===== src/rtl/lsu_pkg.sv =====
// Shared encodings and helpers for the load/store unit: funct3 codes, FSM states,
// lane/byte-enable helpers and the default bus timeout.
package lsu_pkg;

  localparam int LSU_TIMEOUT_DEFAULT = 16;

  localparam logic [2:0] F3_B  = 3'b000;
  localparam logic [2:0] F3_H  = 3'b001;
  localparam logic [2:0] F3_W  = 3'b010;
  localparam logic [2:0] F3_BU = 3'b100;
  localparam logic [2:0] F3_HU = 3'b101;

  typedef enum logic [1:0] {
    IDLE = 2'b00,
    BUS  = 2'b01,
    DONE = 2'b10
  } lsu_state_e;

  function automatic logic f3_legal(input logic is_store, input logic [2:0] f3);
    case (f3)
      F3_B, F3_H, F3_W: f3_legal = 1'b1;
      F3_BU, F3_HU:     f3_legal = ~is_store;
      default:          f3_legal = 1'b0;
    endcase
  endfunction

  function automatic logic is_misaligned(input logic [1:0] size, input logic [1:0] off);
    case (size)
      2'b01:   is_misaligned = off[0];
      2'b10:   is_misaligned = (off != 2'b00);
      default: is_misaligned = 1'b0;
    endcase
  endfunction

  function automatic logic [3:0] byte_en(input logic [1:0] size, input logic [1:0] off);
    case (size)
      2'b00:   byte_en = 4'b0001 << off;
      2'b01:   byte_en = 4'b0011 << off;
      default: byte_en = 4'b1111;
    endcase
  endfunction

  // Narrow stores replicate their lane so the slave can pick it by byte enable alone.
  function automatic logic [31:0] store_data(input logic [1:0] size, input logic [31:0] wd);
    case (size)
      2'b00:   store_data = {4{wd[7:0]}};
      2'b01:   store_data = {2{wd[15:0]}};
      default: store_data = wd;
    endcase
  endfunction

endpackage


===== src/rtl/lsu_load_align.sv =====
// Combinational load lane extraction with sign/zero extension for the load/store unit.
module lsu_load_align
  import lsu_pkg::*;
(
  input  logic [31:0] i_bus_rdata,
  input  logic [1:0]  i_addr_lo,
  input  logic [2:0]  i_funct3,
  output logic [31:0] o_data
);

  logic [7:0]  w_byte;
  logic [15:0] w_half;

  always_comb begin
    w_byte = 8'h00;
    case (i_addr_lo)
      2'b00:   w_byte = i_bus_rdata[7:0];
      2'b01:   w_byte = i_bus_rdata[15:8];
      2'b10:   w_byte = i_bus_rdata[23:16];
      2'b11:   w_byte = i_bus_rdata[31:24];
      default: w_byte = 8'h00;
    endcase
    if (i_addr_lo[1]) begin
      w_half = i_bus_rdata[31:16];
    end else begin
      w_half = i_bus_rdata[15:0];
    end
    case (i_funct3)
      F3_B:    o_data = {{24{w_byte[7]}}, w_byte};
      F3_H:    o_data = {{16{w_half[15]}}, w_half};
      F3_W:    o_data = i_bus_rdata;
      F3_BU:   o_data = {24'h000000, w_byte};
      F3_HU:   o_data = {16'h0000, w_half};
      default: o_data = 32'h0000_0000;
    endcase
  end

endmodule


===== src/rtl/load_store_unit.sv =====
// Single-outstanding load/store unit: IDLE -> BUS -> DONE handshake to a simple bus.
// Optional bus timeout abort is enabled with macro LSU_TIMEOUT_EN.
module load_store_unit
  import lsu_pkg::*;
#(
  parameter int TIMEOUT_CYCLES = LSU_TIMEOUT_DEFAULT
) (
  input  logic        clk,
  input  logic        reset,
  input  logic        mem_read,
  input  logic        mem_write,
  input  logic [2:0]  funct3,
  input  logic [31:0] addr,
  input  logic [31:0] wdata,
  output logic [31:0] rdata_out,
  output logic        stall,
  output logic        lsu_fault,
  output logic        bus_req,
  output logic        bus_we,
  output logic [31:0] bus_addr,
  output logic [3:0]  bus_be,
  output logic [31:0] bus_wdata,
  input  logic        bus_ack,
  input  logic [31:0] bus_rdata
);

  lsu_state_e  r_state, w_next_state;
  logic [31:0] r_rdata, r_bus_addr, r_bus_wdata, w_load_data;
  logic [3:0]  r_bus_be;
  logic        r_bus_we;
  logic [1:0]  r_off;
  logic [2:0]  r_funct3;
  logic        w_req, w_accept, w_reject, w_done_fault, w_tmo_hit;

  assign w_req    = mem_read | mem_write;
  assign w_accept = w_req & f3_legal(mem_write, funct3) & ~is_misaligned(funct3[1:0], addr[1:0]);
  assign w_reject = w_req & ~w_accept;

  assign rdata_out = r_rdata;
  assign bus_req   = (r_state == BUS);
  assign bus_we    = r_bus_we;
  assign bus_addr  = r_bus_addr;
  assign bus_be    = r_bus_be;
  assign bus_wdata = r_bus_wdata;

  lsu_load_align u_align (
    .i_bus_rdata (bus_rdata),
    .i_addr_lo   (r_off),
    .i_funct3    (r_funct3),
    .o_data      (w_load_data)
  );

`ifdef LSU_TIMEOUT_EN
  localparam int CW = $clog2(TIMEOUT_CYCLES + 1);
  logic [CW-1:0] r_tmo_cnt;
  logic          r_timeout;

  assign w_tmo_hit    = (r_tmo_cnt == CW'(TIMEOUT_CYCLES - 1));
  assign w_done_fault = r_timeout;

  // Count unacknowledged BUS cycles; ack on the final edge wins over timeout.
  always_ff @(posedge clk) begin
    if (reset) begin
      r_tmo_cnt <= '0;
      r_timeout <= 1'b0;
    end else if (r_state == IDLE && w_accept) begin
      r_tmo_cnt <= '0;
      r_timeout <= 1'b0;
    end else if (r_state == BUS && !bus_ack) begin
      r_tmo_cnt <= r_tmo_cnt + CW'(1);
      r_timeout <= w_tmo_hit;
    end
  end
`else
  logic w_unused_tmo;
  assign w_unused_tmo = (TIMEOUT_CYCLES > 0);
  assign w_tmo_hit    = 1'b0;
  assign w_done_fault = 1'b0;
`endif

  // Next state plus combinational stall/fault.
  always_comb begin
    w_next_state = r_state;
    stall        = 1'b0;
    lsu_fault    = 1'b0;
    case (r_state)
      IDLE: begin
        stall     = w_accept;
        lsu_fault = w_reject;
        if (w_accept) begin
          w_next_state = BUS;
        end else begin
          w_next_state = IDLE;
        end
      end
      BUS: begin
        stall = 1'b1;
        if (bus_ack || w_tmo_hit) begin
          w_next_state = DONE;
        end else begin
          w_next_state = BUS;
        end
      end
      DONE: begin
        lsu_fault    = w_done_fault;
        w_next_state = IDLE;
      end
      default: w_next_state = IDLE;
    endcase
  end

  // State, captured request and load result registers.
  always_ff @(posedge clk) begin
    if (reset) begin
      r_state     <= IDLE;
      r_rdata     <= 32'h0000_0000;
      r_bus_addr  <= 32'h0000_0000;
      r_bus_wdata <= 32'h0000_0000;
      r_bus_be    <= 4'b0000;
      r_bus_we    <= 1'b0;
      r_off       <= 2'b00;
      r_funct3    <= 3'b000;
    end else begin
      r_state <= w_next_state;
      if (r_state == IDLE && w_accept) begin
        r_bus_addr  <= {addr[31:2], 2'b00};
        r_bus_we    <= mem_write;
        r_bus_be    <= byte_en(funct3[1:0], addr[1:0]);
        r_bus_wdata <= store_data(funct3[1:0], wdata);
        r_off       <= addr[1:0];
        r_funct3    <= funct3;
      end
      if (r_state == BUS && bus_ack && !r_bus_we) begin
        r_rdata <= w_load_data;
      end
    end
  end

endmodule


===== config.mk =====
export PLATFORM = ihp-sg13g2
export DESIGN_NAME = load_store_unit
export DESIGN_NICKNAME = d
export VERILOG_FILES = /design/src/rtl/lsu_pkg.sv /design/src/rtl/lsu_load_align.sv /design/src/rtl/load_store_unit.sv
export SDC_FILE = /design/constraint.sdc
export NUM_CORES = 1
export LEC_CHECK = 0
export ABC_AREA = 1
export BUFFER_PORTS_ARGS = -buffer_cell sg13g2_buf_4
export CAP_MARGIN = 20
export CORE_MARGIN = 22
export CORE_UTILIZATION = 50
export CTS_CLUSTER_DIAMETER = 150
export DETAILED_ROUTE_END_ITERATION = 12
export PLACE_DENSITY = 0.79
export SLEW_MARGIN = 40
export SYNTH_ARGS = -nofsm -noshare
export SYNTH_HDL_FRONTEND = slang
export SYNTH_SLANG_ARGS = --single-unit

===== constraint.sdc =====
create_clock -name clk -period 1.4 [get_ports clk]
set_input_delay 0.14 -clock clk [delete_from_list [all_inputs] [get_ports clk]]
set_output_delay 0.14 -clock clk [all_outputs]
set_load 0.02 [all_outputs]

==> metrics.txt <==
Syn Inst Count 708; CP Cell Sequence inv_2 -> nor2_2 -> nand2_2 -> nor2_1 -> buf_2 -> buf_1 -> o21ai_1 -> nor3_2 -> nor2b_2; global-route wire length before repair 39200 um; DR vias 5406; Die Area 36300 um^2; count leader, synth nor2_1; TritonCTS clock tree done; Worst Hold Depth 3; post-synth top area share 48.4%; Reg2Reg Depth 9; Final GP Congestion 0.584; initial core utilization 51.2%; Leak 0.476 uW; failing checks fanout limit; TNS Setup 0 ps; Critical Path AT 1400 ps; Slowest-stage cell, CP dfrbpq_1; share of the cycle needed by the critical path after routing 87.1%; Avg Cell Area, Syn 15.1 um^2; row count 38; Final Max Tran Viols 0; count of input and output buffers 205; initial antenna violation count 0; post-synthesis sequential area ratio 48.4%; Critical Path RT 1580 ps; Reg area 5190 um^2; WHS 21.1 ps; Multi-input gate area 4280 um^2; # nets final 1171; # diodes 0; worst skew pair latency 290 ps; Clock Sinks 106; Commonest cells post-synth 145 x nor2_1, 106 x dfrbpq_1, 69 x nor3_1; Detail Route Antenna Nets 0; Yosys top cell by area dfrbpq_1; Well Taps 0; dominant delay contributor by cell family on the critical path simple AND/OR/NAND/NOR gates; status complete, but fails checks; DRC 0; Setup Crit Path Kind reg -> reg; Metal3 wire len 11200 um; fillers 1019; Mapped Area 10700 um^2; routed vias/inst 5.05; DRT iter0 DRCs 307; CTS max path bufs 2; Die W 190 um; Placeable Area 21000 um^2; Worst-Margin Slew 357 ps; largest net degree at the start of global routing 17; WL Metal2 13800 um; synth unique cells 27; main area contributors after synthesis dfrbpq_1 48%, nor2_1 9.8%, nor3_1 5.8%; Die Y 190 um; gr usage total 9.63%; Hold Vio Cnt, Final 0; Root Driver buf_8; Hold Path Class in -> reg; Area Overhead vs Synth 40.6%; I/O pins 208; Post CTS Setup Buffer Count 0; CP peak stage delay 190 ps; proportion of layout cells with a drive suffix above 1 27.0%; DRT Pass-1 Iters 4; # hold bufs at CTS 0; max_cap viols 0; ys flop type dfrbpq_1; RSZ-0062 raised after global routing no; Ys Warns 1; Setup Viol. Count Final 0; cts repair resizes 0; CP max FO 8; clock-pin slew on the worst setup and hold paths 30 ps; relative slew slack 85.7%; Worst Setup End Kind flop; power density cells 549 nW/um^2; WL final 25700 um; DR WL Metal4 575 um; Worst path depth 9; placed insts 1048; clock skew 3.34 ps; Buf/Inv on CP 3; register bit total from synthesis 106; Avg WL per Cell 24.0 um; vias in the first global route 5727; non-filler cells, final 1071; Worst setup SP type flop; global route total overflow 0; max-fanout violation count 1; post-DP HPWL 21500 um; min Tclk post-route 1220 ps; # H-tree levels 4; Worst VDD drop 0.0127 V; fmax 0.820 GHz; CTS Buf Count 17
routing by layer:
layer | GRT usage (%) | up-vias | part of all wire [%]
Metal2 | 24.5 | 2361 | 54
Metal5 | 0 | - | 0.11
Metal4 | 0.137 | 4 | 2.2
Metal1 | - | 2965 | -
Metal3 | 15.0 | 76 | 44
registers in the layout, summed over array words and instances (netlist names):
register   cells
bus_addr      30
bus_be         4
bus_wdata     32
bus_we         1
r_funct3       3
r_off          2
r_state        2
rdata_out     32
through the flow:
| stage | setup WS [ps] | power (uW) | util, % | area (um^2) |
|---|---|---|---|---|
| 3_3_place_gp | 173 | 5700 | 68.2 | 14300 |
| 5_1_grt | 64.6 | 8570 | 71.9 | 15100 |
| 3_5_place_dp | 107 | 5710 | 68.2 | 14300 |
| 6_report | 180 | 8280 | 71.9 | 15100 |
| 2_1_floorplan | 347 | 5180 | - | 11500 |
| 4_1_cts | 182 | 8330 | 71.9 | 15100 |
where the power goes:
group          internal (uW)  switching, uW
combinational            568            649
sequential              4380           84.0
clock                   1720            878
cell usage in the layout (no fill, tap or decap):
cell      synthesis  layout
mux2_1            6       6
nor2_1          145     145
buf_4             5     207
tielo             1       2
dfrbpq_1        106     106
nor2_2            7       7
inv_2             1       1
nand2_1          62      62
nand3_1          11      11
buf_8            23       4
tiehi             1     106
nor2b_2          20      20
and2_1            1       1
buf_16            1      16
nor3_1           69      69
buf_2             8       8
buf_1            15      68
nand2b_1          3       3
inv_1            63      69
or2_1             1       1
o21ai_1          63      63
inv_4             2       2
nand2_2           2       2
nor3_2           21      21
inv_8             1       1
a21oi_1          63      63
nor2b_1           7       7
path summary, 6_finish.rpt:
check                            start                    endpoint  slack (ps)
max              r_state[0]$_SDFF_PP0_  rdata_out[22]$_SDFFE_PP0P_         180
min                            bus_ack       r_state[1]$_SDFF_PP0_          20
max reg2reg      r_state[0]$_SDFF_PP0_  rdata_out[22]$_SDFFE_PP0P_         180
min reg2reg  bus_addr[17]$_SDFFE_PP0P_   bus_addr[17]$_SDFFE_PP0P_         310
layout make-up:
cell class,count,share of cell area (%)
Inverter,67,2.59
Clock buffer,17,4.97
Timing Repair Buffer,286,24.2
Clock inverter,6,0.217
Tie cell,108,5.20
Sequential cell,106,34.4
Multi-Input combinational cell,481,28.4
logic make-up after synthesis:
logic type      synth area share (%)
mux                             1.02
flops                           48.4
buf+inv                         11.5
other cells                    0.135
compound gates                  10.7
simple gates                    28.3
worst register-to-register path, delay by kind of cell (launching register included):
family / cells / stage delay, ps
AOI/OAI and AO/OA: 1 / 80
DFF: 1 / 190
buffers and inverters: 3 / 350
and+or+nand+nor: 5 / 470
Note: power is estimated with default switching activity, not from simulation.
